**config.mk**
```make
export PLATFORM = ihp-sg13g2
export DESIGN_NAME = ps2_keyboard_ctrl
export DESIGN_NICKNAME = d
export VERILOG_FILES = /design/src/rtl/ps2_pkg.sv /design/src/rtl/ps2_rx.sv /design/src/rtl/ps2_keyboard_ctrl.sv
export SDC_FILE = /design/constraint.sdc
export NUM_CORES = 1
export LEC_CHECK = 0
export ABC_AREA = 1
export BUFFER_PORTS_ARGS = -buffer_cell sg13g2_buf_2
export CORE_MARGIN = 17
export CORE_UTILIZATION = 45
export DETAILED_ROUTE_END_ITERATION = 16
export PLACE_DENSITY = 0.67
export SYNTH_ARGS = -nofsm -noshare
export SYNTH_HDL_FRONTEND = slang
export SYNTH_SLANG_ARGS = --single-unit
export TNS_END_PERCENT = 1
```
**constraint.sdc**
```tcl
create_clock -name clk -period 3.9 [get_ports clk]
set_input_delay 0.78 -clock clk [delete_from_list [all_inputs] [get_ports clk]]
set_output_delay 0.78 -clock clk [all_outputs]
set_load 0.02 [all_outputs]
```
**src/rtl/ps2_pkg.sv**
```systemverilog
// Shared types and constants for the PS/2 keyboard front end.
package ps2_pkg;

    typedef enum logic [1:0] {
        IDLE   = 2'd0,
        DATA   = 2'd1,
        PARITY = 2'd2,
        STOP   = 2'd3
    } rx_state_e;

    localparam logic [7:0]  SC_EXT    = 8'hE0;
    localparam logic [7:0]  SC_BRK    = 8'hF0;

    localparam logic [15:0] KEY_ENTER = 16'd128;
    localparam logic [15:0] KEY_BKSP  = 16'd129;
    localparam logic [15:0] KEY_LEFT  = 16'd130;
    localparam logic [15:0] KEY_UP    = 16'd131;
    localparam logic [15:0] KEY_RIGHT = 16'd132;
    localparam logic [15:0] KEY_DOWN  = 16'd133;
    localparam logic [15:0] KEY_ESC   = 16'd140;

    localparam logic [14:0] KBD_ADDR  = 15'h6000;

endpackage

```
**src/rtl/ps2_rx.sv**
```systemverilog
// PS/2 receiver: pad synchronisers, ps2_clk glitch filter, frame FSM and
// mid-frame timeout. Emits one byte per good frame or an error pulse.
module ps2_rx
    import ps2_pkg::*;
#(
    parameter int unsigned SYNC_STAGES    = 2,
    parameter int unsigned FILTER_LEN     = 4,
    parameter int unsigned TIMEOUT_CYCLES = 50000
) (
    input  logic       clk,
    input  logic       rst_n,
    input  logic       ps2_clk,
    input  logic       ps2_data,
    output logic [7:0] scan_code,
    output logic       scan_valid,
    output logic       frame_err
);

    localparam int unsigned FCNT_W = $clog2(FILTER_LEN + 1);
    localparam int unsigned TO_W   = $clog2(TIMEOUT_CYCLES + 1);

    logic [SYNC_STAGES-1:0] clk_sync;
    logic [SYNC_STAGES-1:0] data_sync;
    logic                   clk_s;
    logic                   data_s;

    logic                   filt_q,  filt_d;
    logic [FCNT_W-1:0]      fcnt_q,  fcnt_d;
    logic                   fe_q,    fe_d;

    rx_state_e              state_q, state_d;
    logic [2:0]             bit_cnt_q, bit_cnt_d;
    logic [7:0]             shreg_q, shreg_d;
    logic                   par_q,   par_d;
    logic [TO_W-1:0]        to_cnt_q, to_cnt_d;
    logic [7:0]             scan_code_d;
    logic                   scan_valid_d;
    logic                   frame_err_d;
    logic                   timeout_c;

    assign clk_s  = clk_sync[SYNC_STAGES-1];
    assign data_s = data_sync[SYNC_STAGES-1];

    // Synchronisers and filter state, idling high like the bus
    always_ff @(posedge clk or negedge rst_n) begin
        if (!rst_n) begin
            clk_sync  <= '1;
            data_sync <= '1;
            filt_q    <= 1'b1;
            fcnt_q    <= '0;
            fe_q      <= 1'b0;
        end else begin
            clk_sync  <= (clk_sync << 1)  | SYNC_STAGES'(ps2_clk);
            data_sync <= (data_sync << 1) | SYNC_STAGES'(ps2_data);
            filt_q    <= filt_d;
            fcnt_q    <= fcnt_d;
            fe_q      <= fe_d;
        end
    end

    // Filtered level flips on the FILTER_LEN-th consecutive differing sample
    always_comb begin
        filt_d = filt_q;
        fcnt_d = '0;
        fe_d   = 1'b0;
        if (clk_s != filt_q) begin
            if (fcnt_q == FCNT_W'(FILTER_LEN - 1)) begin
                filt_d = clk_s;
                fe_d   = filt_q;
            end else begin
                fcnt_d = fcnt_q + FCNT_W'(1);
            end
        end
    end

    always_ff @(posedge clk or negedge rst_n) begin
        if (!rst_n) begin
            state_q    <= IDLE;
            bit_cnt_q  <= '0;
            shreg_q    <= '0;
            par_q      <= 1'b0;
            to_cnt_q   <= '0;
            scan_code  <= '0;
            scan_valid <= 1'b0;
            frame_err  <= 1'b0;
        end else begin
            state_q    <= state_d;
            bit_cnt_q  <= bit_cnt_d;
            shreg_q    <= shreg_d;
            par_q      <= par_d;
            to_cnt_q   <= to_cnt_d;
            scan_code  <= scan_code_d;
            scan_valid <= scan_valid_d;
            frame_err  <= frame_err_d;
        end
    end

    assign timeout_c = (state_q != IDLE) && (to_cnt_q >= TO_W'(TIMEOUT_CYCLES - 1));

    // Frame FSM; a timeout overrides a coincident falling edge
    always_comb begin
        state_d      = state_q;
        bit_cnt_d    = bit_cnt_q;
        shreg_d      = shreg_q;
        par_d        = par_q;
        scan_code_d  = scan_code;
        scan_valid_d = 1'b0;
        frame_err_d  = 1'b0;

        if (state_q == IDLE || fe_q) begin
            to_cnt_d = '0;
        end else begin
            to_cnt_d = to_cnt_q + TO_W'(1);
        end

        if (timeout_c) begin
            frame_err_d = 1'b1;
            state_d     = IDLE;
            to_cnt_d    = '0;
        end else if (fe_q) begin
            case (state_q)
                IDLE: begin
                    if (!data_s) begin
                        state_d   = DATA;
                        bit_cnt_d = '0;
                    end
                end
                DATA: begin
                    shreg_d   = {data_s, shreg_q[7:1]};
                    bit_cnt_d = bit_cnt_q + 3'd1;
                    if (bit_cnt_q == 3'd7) begin
                        state_d = PARITY;
                    end
                end
                PARITY: begin
                    par_d   = data_s;
                    state_d = STOP;
                end
                STOP: begin
                    state_d = IDLE;
                    if (data_s && (^{shreg_q, par_q})) begin
                        scan_code_d  = shreg_q;
                        scan_valid_d = 1'b1;
                    end else begin
                        frame_err_d = 1'b1;
                    end
                end
                default: state_d = IDLE;
            endcase
        end
    end

endmodule

```
**src/rtl/ps2_keyboard_ctrl.sv**
```systemverilog
// PS/2 keyboard controller: decodes E0/F0 prefixes and maps set-2 scancodes
// to Hack key codes held on key_code for the keyboard register.
module ps2_keyboard_ctrl
    import ps2_pkg::*;
#(
    parameter int unsigned SYNC_STAGES    = 2,
    parameter int unsigned FILTER_LEN     = 4,
    parameter int unsigned TIMEOUT_CYCLES = 50000
) (
    input  logic        clk,
    input  logic        rst_n,
    input  logic        ps2_clk,
    input  logic        ps2_data,
    output logic [15:0] key_code,
    output logic [7:0]  scan_code,
    output logic        scan_valid,
    output logic        frame_err
);

    logic        ext_q, ext_d;
    logic        brk_q, brk_d;
    logic [15:0] key_d;
    logic [15:0] map_c;
    logic        mapped_c;

    ps2_rx #(
        .SYNC_STAGES   (SYNC_STAGES),
        .FILTER_LEN    (FILTER_LEN),
        .TIMEOUT_CYCLES(TIMEOUT_CYCLES)
    ) u_rx (
        .clk       (clk),
        .rst_n     (rst_n),
        .ps2_clk   (ps2_clk),
        .ps2_data  (ps2_data),
        .scan_code (scan_code),
        .scan_valid(scan_valid),
        .frame_err (frame_err)
    );

    // Set-2 keymap; only the arrows are mapped behind an E0 prefix
    always_comb begin
        map_c    = '0;
        mapped_c = 1'b1;
        if (ext_q) begin
            case (scan_code)
                8'h6B:   map_c = KEY_LEFT;
                8'h75:   map_c = KEY_UP;
                8'h74:   map_c = KEY_RIGHT;
                8'h72:   map_c = KEY_DOWN;
                default: mapped_c = 1'b0;
            endcase
        end else begin
            case (scan_code)
                8'h1C: map_c = 16'd65;  8'h32: map_c = 16'd66;
                8'h21: map_c = 16'd67;  8'h23: map_c = 16'd68;
                8'h24: map_c = 16'd69;  8'h2B: map_c = 16'd70;
                8'h34: map_c = 16'd71;  8'h33: map_c = 16'd72;
                8'h43: map_c = 16'd73;  8'h3B: map_c = 16'd74;
                8'h42: map_c = 16'd75;  8'h4B: map_c = 16'd76;
                8'h3A: map_c = 16'd77;  8'h31: map_c = 16'd78;
                8'h44: map_c = 16'd79;  8'h4D: map_c = 16'd80;
                8'h15: map_c = 16'd81;  8'h2D: map_c = 16'd82;
                8'h1B: map_c = 16'd83;  8'h2C: map_c = 16'd84;
                8'h3C: map_c = 16'd85;  8'h2A: map_c = 16'd86;
                8'h1D: map_c = 16'd87;  8'h22: map_c = 16'd88;
                8'h35: map_c = 16'd89;  8'h1A: map_c = 16'd90;
                8'h45: map_c = 16'd48;  8'h16: map_c = 16'd49;
                8'h1E: map_c = 16'd50;  8'h26: map_c = 16'd51;
                8'h25: map_c = 16'd52;  8'h2E: map_c = 16'd53;
                8'h36: map_c = 16'd54;  8'h3D: map_c = 16'd55;
                8'h3E: map_c = 16'd56;  8'h46: map_c = 16'd57;
                8'h29: map_c = 16'd32;
                8'h5A: map_c = KEY_ENTER;
                8'h66: map_c = KEY_BKSP;
                8'h76: map_c = KEY_ESC;
                default: mapped_c = 1'b0;
            endcase
        end
    end

    // Prefix decoder: a break only releases the key currently held
    always_comb begin
        ext_d = ext_q;
        brk_d = brk_q;
        key_d = key_code;
        if (scan_valid) begin
            if (scan_code == SC_EXT) begin
                ext_d = 1'b1;
            end else if (scan_code == SC_BRK) begin
                brk_d = 1'b1;
            end else begin
                ext_d = 1'b0;
                brk_d = 1'b0;
                if (mapped_c) begin
                    if (!brk_q) begin
                        key_d = map_c;
                    end else if (map_c == key_code) begin
                        key_d = '0;
                    end
                end
            end
        end
    end

    always_ff @(posedge clk or negedge rst_n) begin
        if (!rst_n) begin
            ext_q    <= 1'b0;
            brk_q    <= 1'b0;
            key_code <= '0;
        end else begin
            ext_q    <= ext_d;
            brk_q    <= brk_d;
            key_code <= key_d;
        end
    end

endmodule

```
---- Yosys cells after proc, flatten, opt, wreduce, memory -nomap -nowiden ----
Index checks and enable logic that the tools add are counted.
storage, ports and cells
  input port bits ......................... 4
  output and inout port bits .............. 26
  word-level logic and storage cells ...... 134
  register bits after elaboration ......... 67
cells by class
  bitwise logic cells ..................... 5
  eq/ne operators ......................... 58
  reduce and logical (&&, ||, !) cells .... 19
  muxes and demuxes ....................... 32
  order comparisons ....................... 1
  $add $sub $neg .......................... 3
operator list
  kind                                                  count
  one-hot mux 8 bit (40 select lines)                   1
  equality test 8 x 6 -> 1 bit (second input constant)  23
  equality test 8 x 7 -> 1 bit (second input constant)  14
  two-way mux 16 bit                                    5
  equality test 8 x 5 -> 1 bit (second input constant)  7
  OR reduction 40 bit                                   1
  one-hot mux 8 bit (4 select lines)                    1
  adder 16 x 1 -> 16 bit (second input constant)        1
  equality test 16 bit                                  1
  equality test 8 bit (second input constant)           2
  >= comparator 16 bit (second input constant)          1
  two-way mux 1 bit                                     16
  two-way mux 3 bit                                     3
  AND reduction 3 bit                                   3
  XOR reduction 9 bit                                   1
  two-way mux 2 bit                                     4
  one-hot mux 2 bit (4 select lines)                    1
  AND reduction 4 bit                                   2
  adder 3 x 1 -> 3 bit (second input constant)          2
  one-hot mux 3 bit (2 select lines)                    1
  AND reduction 2 bit                                   3
  nonzero test 2 bit                                    3
  AND reduction 5 bit                                   1
  equality test 2 bit (second input constant)           2
  14 further kinds                                      19

---- Logic depth before layout (Yosys ltp) ----
Gate-level depths: netlist of run 1.
  word-level depth ........................ 6
  depth in mapped cells ................... 19
  gate-level depth less buffers ........... 18

---- Hierarchy ----
From an unflattened synthesis of run 1, not the netlist that was laid out.
second synthesis, totals
  cells, all modules ...................... 538
  area, all modules ....................... 6800.4 um^2
modules (own cells, without submodules)
  module             area each (um^2)  sequential area each (um^2)  times used  cells each
  ps2_rx             4037.0            2400.5                       1           248
  ps2_keyboard_ctrl  2763.3            489.9                        1           290

---- Worst setup path after synthesis of run 1 ----
OpenSTA, ideal clock, no wires.
  path kind ............................... register to register
  from .................................... reg u_rx.scan_code[5]
  to ...................................... reg key_code[0]
  setup slack ............................. 2443 ps
  arrival ................................. 1336 ps
  data required time ...................... 3780 ps
  stages on the path, launching flop included .. 18
  path through ............................ dfrbpq_1 -> buf_8 -> nand2_2 -> nor2_2 -> nand2_2 -> inv_1 -> nor2_1 -> nand2_1 -> nor2_1 -> nor2b_1 -> nand2_2 -> nand2_1 -> nand2_1 -> nand3_1 -> nor2_2 -> nand2_2 -> nand3_1 -> nand2_1
on the way
  longest elaborated chain between the ends .. 6
  elaborated cells between the ends (all ways) .. 60
RTL lines
  element                                                                                           line                                              source
  start, declared                                                                                   ps2_rx.sv:14                                      output logic [7:0] scan_code,
  start signal, assigned                                                                            ps2_rx.sv:92                                      scan_code <= scan_code_d;
  equality test 8 x 7 -> 1 bit, or another cell as far along                                        ps2_keyboard_ctrl.sv:53                           case (scan_code)
  one-hot mux 8 bit (40 select lines) / one-hot mux 8 bit (4 select lines) (equally long branches)  ps2_keyboard_ctrl.sv:53, ps2_keyboard_ctrl.sv:45
  two-way mux 16 bit                                                                                ps2_keyboard_ctrl.sv:44                           if (ext_q) begin
  equality test 16 bit                                                                              ps2_keyboard_ctrl.sv:97                           end else if (map_c == key_code) begin
  != test 2 x 1 -> 1 bit (no source line)                                                           n/a
  AND reduction 5 bit (no source line)                                                              n/a
  end signal, assigned                                                                              ps2_keyboard_ctrl.sv:113                          key_code <= key_d;
  end, declared                                                                                     ps2_keyboard_ctrl.sv:14                           output logic [15:0] key_code,
Several ways; a longest one is shown, not always the timed one.
A chain may end at the register's enable or synchronous reset.

---- Worst setup path in the final report of run 1 ----
  from .................................... reg u_rx.to_cnt_q[0]
  to ...................................... reg u_rx.shreg_q[2]
on the way
  longest elaborated chain between the ends .. 4
RTL lines
  element                               line          source
  start, declared                       ps2_rx.sv:35  logic [TO_W-1:0] to_cnt_q, to_cnt_d;
  start signal, assigned                ps2_rx.sv:91  to_cnt_q <= to_cnt_d;
  >= comparator 16 bit                  ps2_rx.sv:98  assign timeout_c = (state_q != IDLE) && (to_cnt_q >= TO_W'(TIMEOUT_CYCLES - 1));
  logical AND 1 bit                     ps2_rx.sv:98
  inverter 1 bit (no source line)       n/a
  AND reduction 3 bit (no source line)  n/a
  end signal, assigned                  ps2_rx.sv:89  shreg_q <= shreg_d;
  end, declared                         ps2_rx.sv:33  logic [7:0] shreg_q, shreg_d;
Every way passes these cells.

==> qor.csv, run 1 <==
metric,value,unit
status,"finished, violations left",
violations,max-fanout violations,
slew_violations,0,
grt_pass1_vias,3175,
switching_share,0.1769,
worst-slew-pin-transition,0.3645,ns
wl_per_cell,18.78,microns
crit_fanout,8,
die_area,0.02450,sq mm
drtAntennaViolNets,0,
start_util,0.4728,
first_iter_violations,176,
ys_warn_count,1,
fin_crit_sh,0.4649,
cp-startpoint,u_rx.to_cnt_q[0]$_DFF_PN0_,
nets,571,
drv_fanout,1,
cp-end-kind,register,
layout_min_cycle_time,1.813,ns
grt_antenna_before_repair,0,
clkLatencyLatePin,0.33,ns
n_fill_cell,853,
r2r_start,u_rx.to_cnt_q[0]$_DFF_PN0_,
area_growth,8.810,%
vias_per_cell,5.567,
ys_types,31,
hold_class,register to register,
relSlewSlack,0.8546,
cp.required,4.09,ns
syn-cell-area,0.006755,sq mm
cts_buffers,17,
seq_area,0.002890,sq mm
crit_path_cell_trace,nand2_2 -> nor2b_2 -> nand2_2 -> nand2_1 -> o21ai_1 -> nand2_1 -> nand3_1 -> nand2_1 -> nand4_1 -> nand3_1 -> buf_1 -> buf_1 -> nand2_1 -> o21ai_1,
p_sw,0.0002669,W
drc,0,
tap_cells,0,
core_area,0.01429,sq mm
num_rows,31,
setup_tns,0,ns
ys_ff_latch,59,
clock-skew-final,0.004652,ns
intPower,0.001241,W
cp_slowest_cell,nand4_1,
clock-sinks,59,
clk_pin_slew,0.03,ns
wl_metal4,261,microns
avgSynthCellArea,12.97,sq um
yosysSeqAreaShare,0.4279,
crit_family,simple AND/OR/NAND/NOR gates,
multi_input_area,0.003299,sq mm
crit_path_start_kind,register,
fmax,0.5515,GHz
critPathArrivalTime,2.01,ns
io_pins,30,
cts_setup_buffers,0,
routed_wl,10.70,mm
cts_root_buf,buf_4,
crit_type,register to register,
holdBufCountCts,0,
p_leak,464.6,nW
grt_max_degree,17,
clkPwrFrac,0.316,
rsz0062_at_grt,false,
htree_levels,4,
grt_pass1_wl,18.14,mm
diodes,0,
via_count,3173,
metal2Wirelength,5.997,mm
track_usage,0.06404,
crit_buf_inv,2,
dr.pass1.iters,4,
combPwrFrac,0.082,
power_density,205.3,mW/mm^2
hpwl,8.635,mm
ir_drop,3.667,mV
drive_gt1_frac,0.1860,
hold_violations,0,
clockBufferDepth,2,
cts_resized,0,
crit_path_frequent_cell,nand2_1,
die_w,156.5,microns
p_seq_frac,0.602,
die_y,156.5,microns
place.gp.congestion,0.4639,
dr_wl_metal3,4.445,mm
grt-ovfl-total,0,
io_buffer_count,21,
worstHoldStart,u_rx.data_sync[0]$_DFF_PN1_,
cts_tree,built,
maxCapViolCount,0,
cp_slowest_stage_delay,0.31,ns
p_total,0.001509,W
syn_inst,521,
setup_viol,0,
-- layer usage --
layer	share of wire	global-route usage
Metal2	0.56	0.1670
Metal3	0.42	0.09690
Metal4	0.024	0
Metal5	0	0
-- final cells by class --
class | count | area share
inverter | 62 | 0.04937
sequential | 59 | 0.3932
tie | 8 | 0.007899
multi-input combinational | 380 | 0.4488
clock buffer | 17 | 0.05332
clock inverter | 5 | 0.003703
timing repair buffer | 39 | 0.04369
-- power groups by stage --
stage | Clock (W) | Sequential, W | Combinational [W]
3_3_place_gp | 0 | 0.000915 | 0.000122
2_1_floorplan | 0 | 0.000909 | 0.000102
4_1_cts | 0.000488 | 0.000908 | 0.000126
3_5_place_dp | 0 | 0.000916 | 0.000124
6_report | 0.000477 | 0.000908 | 0.000123
5_1_grt | 0.000517 | 0.000913 | 0.000141
-- state kept, by name, summed over array words and instances (netlist names), 2 cells and up --
name	cells
u_rx.clk_sync	2
u_rx.shreg_q	8
u_rx.fcnt_q	3
u_rx.bit_cnt_q	3
u_rx.to_cnt_q	16
u_rx.state_q	2
key_code	8
u_rx.scan_code	8
u_rx.data_sync	2
-- through the flow --
step | utilization | hold WS, ns | instances | area [sq um] | setup slack, ns
finish | 0.5145 | 0.1997 | 570 | 7350 | 2.087
global route | 0.5145 | 0.2067 | 570 | 7350 | 1.842
CTS | 0.5145 | 0.1954 | 570 | 7350 | 2.080
detailed placement | 0.4851 | 0.1926 | 548 | 6931 | 2.046
global placement | 0.4851 | 0.1847 | 548 | 6931 | 2.075
floorplan | - | 0.1836 | 528 | 6806 | 2.443
-- synthesized netlist by cell type (all sizes together) --
library cell	n	area share
a21oi	11	0.016
xor2	2	0.0043
and2	1	0.0013
nor4	2	0.0032
or2	1	0.0013
nor3	24	0.035
xnor2	7	0.015
nand4	2	0.0032
a22oi	1	0.0016
nor2b	13	0.020
nand3b	2	0.0038
o21ai	32	0.043
inv	62	0.054
nor2	95	0.11
tielo	1	0.0011
nand3	29	0.039
dfrbpq	59	0.43
nand2b	8	0.012
nand2	149	0.18
and3	1	0.0019
buf	19	0.029
-- final timing paths --
check | end | slack, ns | cells after the start
min in group asynchronous | u_rx.to_cnt_q[1]$_DFF_PN0_ | 0.65 | 1
worst max register to register | u_rx.shreg_q[2]$_DFFE_PN0P_ | 2.09 | 14
worst min-delay path | u_rx.data_sync[1]$_DFF_PN1_ | 0.20 | 0
max in group asynchronous | u_rx.scan_code[4]$_DFFE_PN0P_ | 2.40 | 5
worst max-delay path | u_rx.shreg_q[2]$_DFFE_PN0P_ | 2.09 | 14
worst min register to register | u_rx.data_sync[1]$_DFF_PN1_ | 0.20 | 0
-- cells by family (layout without fill, tap and decap cells) --
logic type | Yosys count | after routing | synth area share
AND/OR/NAND/NOR | 327 | 327 | 0.4088
buffers and inverters | 81 | 123 | 0.08273
flip-flops | 59 | 59 | 0.4279
AO/OA/AOI/OAI | 44 | 44 | 0.06016
XOR/XNOR | 9 | 9 | 0.01934
other | 1 | 8 | 0.001074
-- placed cells by master, fill, tap and decap left out, types with 2 or more instances in the layout --
cell,instances
dfrbpq_1,59
nor4_1,2
o21ai_1,32
nand2b_1,7
nor2_1,76
inv_1,57
nand3b_1,2
buf_8,16
buf_2,21
nor3_1,21
nand3_1,29
nor2_2,19
inv_2,8
nand2_1,119
nor2b_1,9
tielo,8
nand2_2,30
a21oi_1,10
xor2_1,2
xnor2_1,7
nand4_1,2
inv_4,2
nor2b_2,4
buf_1,18
nor3_2,3
No activity file was read; power rests on OpenSTA's default activity.
==> inputs of run 2 (changes only) <==
==> constraint.sdc (replaced) <==
create_clock -name clk -period 1.8 [get_ports clk]
set_input_delay 0.36 -clock clk [delete_from_list [all_inputs] [get_ports clk]]
set_output_delay 0.36 -clock clk [all_outputs]
set_load 0.02 [all_outputs]
==> run 2 against run 1 <==
  * Via count increased by 4.2%
  * Clock power increased by 120%
  * Cell count increased by 1.6%
  * Largest power group unchanged
  * Total power increased by 120%
  * Setup slack got worse by 1.9 ns
  * Clock skew about the same
  * Fmax increased by 9.9%
  * Combinational power increased by 120%
  * Flip-flop and latch count unchanged
  * Global-route usage increased by 0.36 points
  * The flow still finishes with violations (max-fanout violations)
  * Critical path type unchanged
  * First-iteration DRC count increased by 58%
  * Non-clock buffer count increased by 9
==> qor.csv, run 2 (synthesis results as in run 1) <==
metric,value,unit
start_util,0.4728,
wl_per_cell,19.64,microns
rsz0062_at_grt,true,
fin_crit_sh,0.9166,
grt_pass1_wl,19.08,mm
r2r_setup_slack,0.15,ns
die_area,0.02450,sq mm
dp_slack,0.1480,ns
crit_path_start_kind,register,
via_count,3307,
io_pins,30,
slew_violations,0,
cts_buffers,17,
min_to,u_rx.clk_sync[0]$_DFF_PN1_,
wl_metal4,407,microns
routed_wl,11.37,mm
crit_fanout,8,
largest_register_ffs,16,
hold_violations,0,
holdBufCountCts,0,
grt_antenna_before_repair,0,
clkLatencyLatePin,0.33,ns
die_y,156.5,microns
grt-ovfl-total,0,
rr_worst_depth,15,
track_usage,0.06760,
cp_slowest_stage_delay,0.21,ns
diodes,0,
drv_fanout,1,
tap_cells,0,
num_rows,31,
critPathArrivalTime,1.87,ns
hpwl,8.948,mm
r2r-end,key_code[5]$_DFFE_PN0P_,
final_common_cell,nand2_1,
crit_type,register to register,
cp-end-kind,register,
clock-sinks,59,
cp_slowest_cell,dfrbpq_2,
grt_pass1_vias,3253,
htree_levels,4,
p_leak,455.2,nW
clock-skew-final,0.004793,ns
nets,580,
r2r_start,u_rx.scan_code[0]$_DFFE_PN0P_,
post-route-util,0.5213,
setup_viol,0,
area_growth,10.26,%
drive_gt1_frac,0.2021,
clockBufferDepth,2,
p_total,0.003294,W
first_iter_violations,278,
final_cell_mix,"nand2_1, nor2_1, inv_1",
ir_drop,6.057,mV
power_density,442.2,mW/mm^2
drc,0,
fmax,0.6061,GHz
worstHoldStart,ps2_clk,
io_buffer_count,21,
crit_path_frequent_cell,nand2_1,
violations,max-fanout violations,
maxCapViolCount,0,
worst_slack,0.1501,ns
cts_root_buf,buf_4,
core_area,0.01429,sq mm
status,"finished, violations left",
vias_per_cell,5.712,
grt_max_degree,17,
dr_wl_metal3,4.413,mm
place.gp.congestion,0.4639,
setup_tns,0,ns
clk_pin_slew,0.03,ns
worst-slew-pin-transition,0.2385,ns
dr.pass1.iters,4,
cts_tree,built,
cp.required,2.02,ns
metal2Wirelength,6.523,mm
hold_class,primary input to register,
whs_path_depth,2,
top_register,u_rx.to_cnt_q,
drtAntennaViolNets,0,
die_w,156.5,microns
relSlewSlack,0.9049,
layout_min_cycle_time,1.650,ns
crit_path_cell_trace,inv_2 -> nand2_1 -> nor2_1 -> nand2_1 -> nand2_1 -> nor2_1 -> nor2b_2 -> nand2_2 -> nand2_1 -> a21oi_2 -> nand2_2 -> buf_2 -> inv_4 -> nand2b_1 -> nand2_1,
run 2: cell types whose count changed in the layout (fill, tap and decap cells not counted), sizes merged:
cell,change
buf,+9
run 2: how the worst max path moves through the flow:
stage / startpoint / end / slack, ns / cells after the start
after floorplan: u_rx.scan_code[5]$_DFFE_PN0P_ / key_code[0]$_DFFE_PN0P_ / 0.34 / 17
after global placement: u_rx.scan_code[1]$_DFFE_PN0P_ / key_code[2]$_DFFE_PN0P_ / 0.15 / 13
after detailed placement: u_rx.scan_code[1]$_DFFE_PN0P_ / key_code[7]$_DFFE_PN0P_ / 0.15 / 16
after CTS: u_rx.scan_code[1]$_DFFE_PN0P_ / key_code[7]$_DFFE_PN0P_ / 0.14 / 16
after global routing: u_rx.scan_code[3]$_DFFE_PN0P_ / key_code[5]$_DFFE_PN0P_ / -0.03 / 15
final: u_rx.scan_code[0]$_DFFE_PN0P_ / key_code[5]$_DFFE_PN0P_ / 0.15 / 15
run 2: layout make-up:
| cell class | instances | area (sq um) |
|---|---|---|
| timing repair buffer | 48 | 399.2 |
| fill | 864 | 6838 |
| tie | 8 | 58.06 |
| sequential | 59 | 2896 |
| inverter | 62 | 362.9 |
| multi-input combinational | 380 | 3313 |
| clock buffer | 17 | 391.9 |
| clock inverter | 5 | 27.22 |
run 2: what timing repair did:
action | CTS | global route
setup endpoints to repair | 0 | 12
setup buffers | 0 | 7
gates resized for setup | 0 | 7
run 2: critical path, delay by kind of cell (launching register included):
| family | cells | cell delay (ns) |
|---|---|---|
| flops | 1 | 0.21 |
| simple gates | 11 | 0.97 |
| buf+inv | 3 | 0.25 |
| compound gates | 1 | 0.10 |
run 2: power by group:
part / switching (W) / internal, W
Clock: 0.000375 / 0.000677
Combinational: 0.000171 / 0.0000999
Sequential: 0.0000545 / 0.00192
Total: 0.000600 / 0.00269
run 2: metal layers:
metal / up-vias / share of wire / track usage
Metal1: 1762 / - / -
Metal2: 1447 / 0.57 / 0.1830
Metal3: 94 / 0.39 / 0.09661
Metal4: 4 / 0.036 / 0.0005585
Metal5: - / 0.0022 / 0
run 2: per-stage QoR:
stage,area [sq um],hold slack (ns),std cells
2_1_floorplan,6806,0.1836,528
3_3_place_gp,6951,0.1850,550
3_5_place_dp,6951,0.1842,550
4_1_cts,7370,0.1188,572
5_1_grt,7448,0.1003,579
6_report,7448,0.1319,579
==> inputs of run 3 (changes only) <==
--- a/config.mk
+++ b/config.mk
@@ -11,6 +11,7 @@
 export CORE_UTILIZATION = 45
 export DETAILED_ROUTE_END_ITERATION = 16
 export PLACE_DENSITY = 0.67
+export REMOVE_ABC_BUFFERS = 1
 export SYNTH_ARGS = -nofsm -noshare
 export SYNTH_HDL_FRONTEND = slang
 export SYNTH_SLANG_ARGS = --single-unit
==> run 3 against run 2 <==
  * The run still ends with max-fanout violations unresolved
  * Die area is the same
  * Highest routed layer is now Metal4
  * Utilization about the same
  * Largest cell class unchanged
  * Wire length is 0.85% lower
  * Clock skew decreased by 0.0012 ns
  * Critical endpoint is now key_code[6]$_DFFE_PN0P_
==> qor.csv, run 3 (synthesis results as in run 1) <==
metric,value,unit
dr_wl_metal3,4.514,mm
cp.required,2.01,ns
nets,577,
cts_tree,built,
grt-ovfl-total,0,
cts_buffers,17,
cts_root_buf,buf_4,
crit_fanout,7,
core_area,0.01429,sq mm
hpwl,8.919,mm
track_usage,0.06593,
crit_path_start_kind,register,
top_layer_used,Metal4,
multi_input_area,0.003320,sq mm
first_iter_violations,171,
dr.pass1.iters,4,
fmax,0.6091,GHz
setup_viol,0,
top_register,u_rx.to_cnt_q,
wl_per_cell,19.57,microns
area_growth,10.23,%
grt_pass1_vias,3225,
drc,0,
hold_violations,0,
place_area,0.006955,sq mm
ir_drop,8.082,mV
fin_area,0.007446,sq mm
cp-end-kind,register,
crit_family,simple AND/OR/NAND/NOR gates,
clkLatencyLatePin,0.33,ns
clk_pin_slew,0.03,ns
drv_fanout,1,
layout_min_cycle_time,1.642,ns
seq_area,0.002901,sq mm
cp_slowest_stage_delay,0.23,ns
io_pins,30,
crit_buf_inv,2,
final_cell_mix,"nand2_1, nor2_1, inv_1",
grt_antenna_before_repair,0,
hold_slack,0.1393,ns
die_y,156.5,microns
r2r_setup_slack,0.16,ns
p_leak,453.6,nW
crit_path_frequent_cell,nand2_1,
n_fill_cell,871,
wl_metal4,297,microns
crit_type,register to register,
final_common_cell,nand2_1,
worst_slack,0.1581,ns
clock-sinks,59,
status,"finished, violations left",
worst-slew-pin-transition,0.2627,ns
relSlewSlack,0.8952,
metal2Wirelength,6.460,mm
io_buffer_count,21,
power_density,443.0,mW/mm^2
clockBufferDepth,2,
clock-skew-final,0.003561,ns
slew_violations,0,
drive_gt1_frac,0.2083,
die_w,156.5,microns
num_rows,31,
cp_slowest_cell,dfrbpq_1,
grt_pass1_wl,18.71,mm
hold_class,primary input to register,
die_area,0.02450,sq mm
diodes,0,
post-route-util,0.5212,
maxCapViolCount,0,
grt_max_degree,17,
place.gp.congestion,0.4892,
start_util,0.4728,
crit_path_cell_trace,nand2_2 -> inv_2 -> nand2_1 -> nor2_1 -> nor2_1 -> nor2b_1 -> nand2_1 -> nor2b_1 -> nand2_2 -> nand2_1 -> a21oi_2 -> nand2_2 -> buf_2 -> nand3_1 -> nand2_1,
violations,max-fanout violations,
tap_cells,0,
largest_register_ffs,16,
via_count,3174,
vias_per_cell,5.510,
drtAntennaViolNets,0,
routed_wl,11.27,mm
dp_slack,0.1035,ns
critPathArrivalTime,1.85,ns
fin_crit_sh,0.9121,
htree_levels,4,
-- run 3: changes by cell type in the layout (fill, tap and decap cells not counted), sizes merged --
cell	previous run	this run
buf	65	62
-- run 3: path summary, 6_finish.rpt --
path	cells past startpoint	start	endpoint
setup / recovery	15	u_rx.scan_code[4]$_DFFE_PN0P_	key_code[6]$_DFFE_PN0P_
hold / removal	2	ps2_clk	u_rx.clk_sync[0]$_DFF_PN1_
setup reg to reg	15	u_rx.scan_code[4]$_DFFE_PN0P_	key_code[6]$_DFFE_PN0P_
hold reg to reg	0	u_rx.clk_sync[0]$_DFF_PN1_	u_rx.clk_sync[1]$_DFF_PN1_
max in group asynchronous	3	rst_n	key_code[0]$_DFFE_PN0P_
min in group asynchronous	1	rst_n	u_rx.fcnt_q[0]$_DFF_PN0_
-- run 3: timing repair --
| item | 4_1_cts | 5_1_grt |
|---|---|---|
| resized for setup | 0 | 12 |
| setup endpoints to repair | 0 | 8 |
| hold buffers | 0 | 0 |
| setup buffers | 0 | 3 |
-- run 3: layer usage --
layer,up-vias,track usage
Metal5,-,0
Metal3,53,0.09980
Metal1,1760,-
Metal2,1361,0.1718
Metal4,0,0
-- run 3: final cells by class --
cell class	count	area share
Tie cell	8	0.007797
Clock inverter	5	0.003655
Multi-Input combinational cell	380	0.4459
Clock buffer	17	0.05263
Timing Repair Buffer	45	0.05166
Sequential cell	59	0.3896
Inverter	62	0.04873
-- run 3: report_power, final --
part	switching (W)	internal (W)
Combinational	0.000174	0.0000987
Clock	0.000381	0.000676
Sequential	0.0000522	0.00192
Total	0.000607	0.00269
-- run 3: per-stage QoR --
step           cells  total power (W)  setup TNS (ns)
6_report         576         0.003299               0
5_1_grt          576         0.003423        -0.02277
4_1_cts          573         0.003330               0
3_5_place_dp     551         0.002260               0
3_3_place_gp     551         0.002248               0
2_1_floorplan    509         0.002167               0
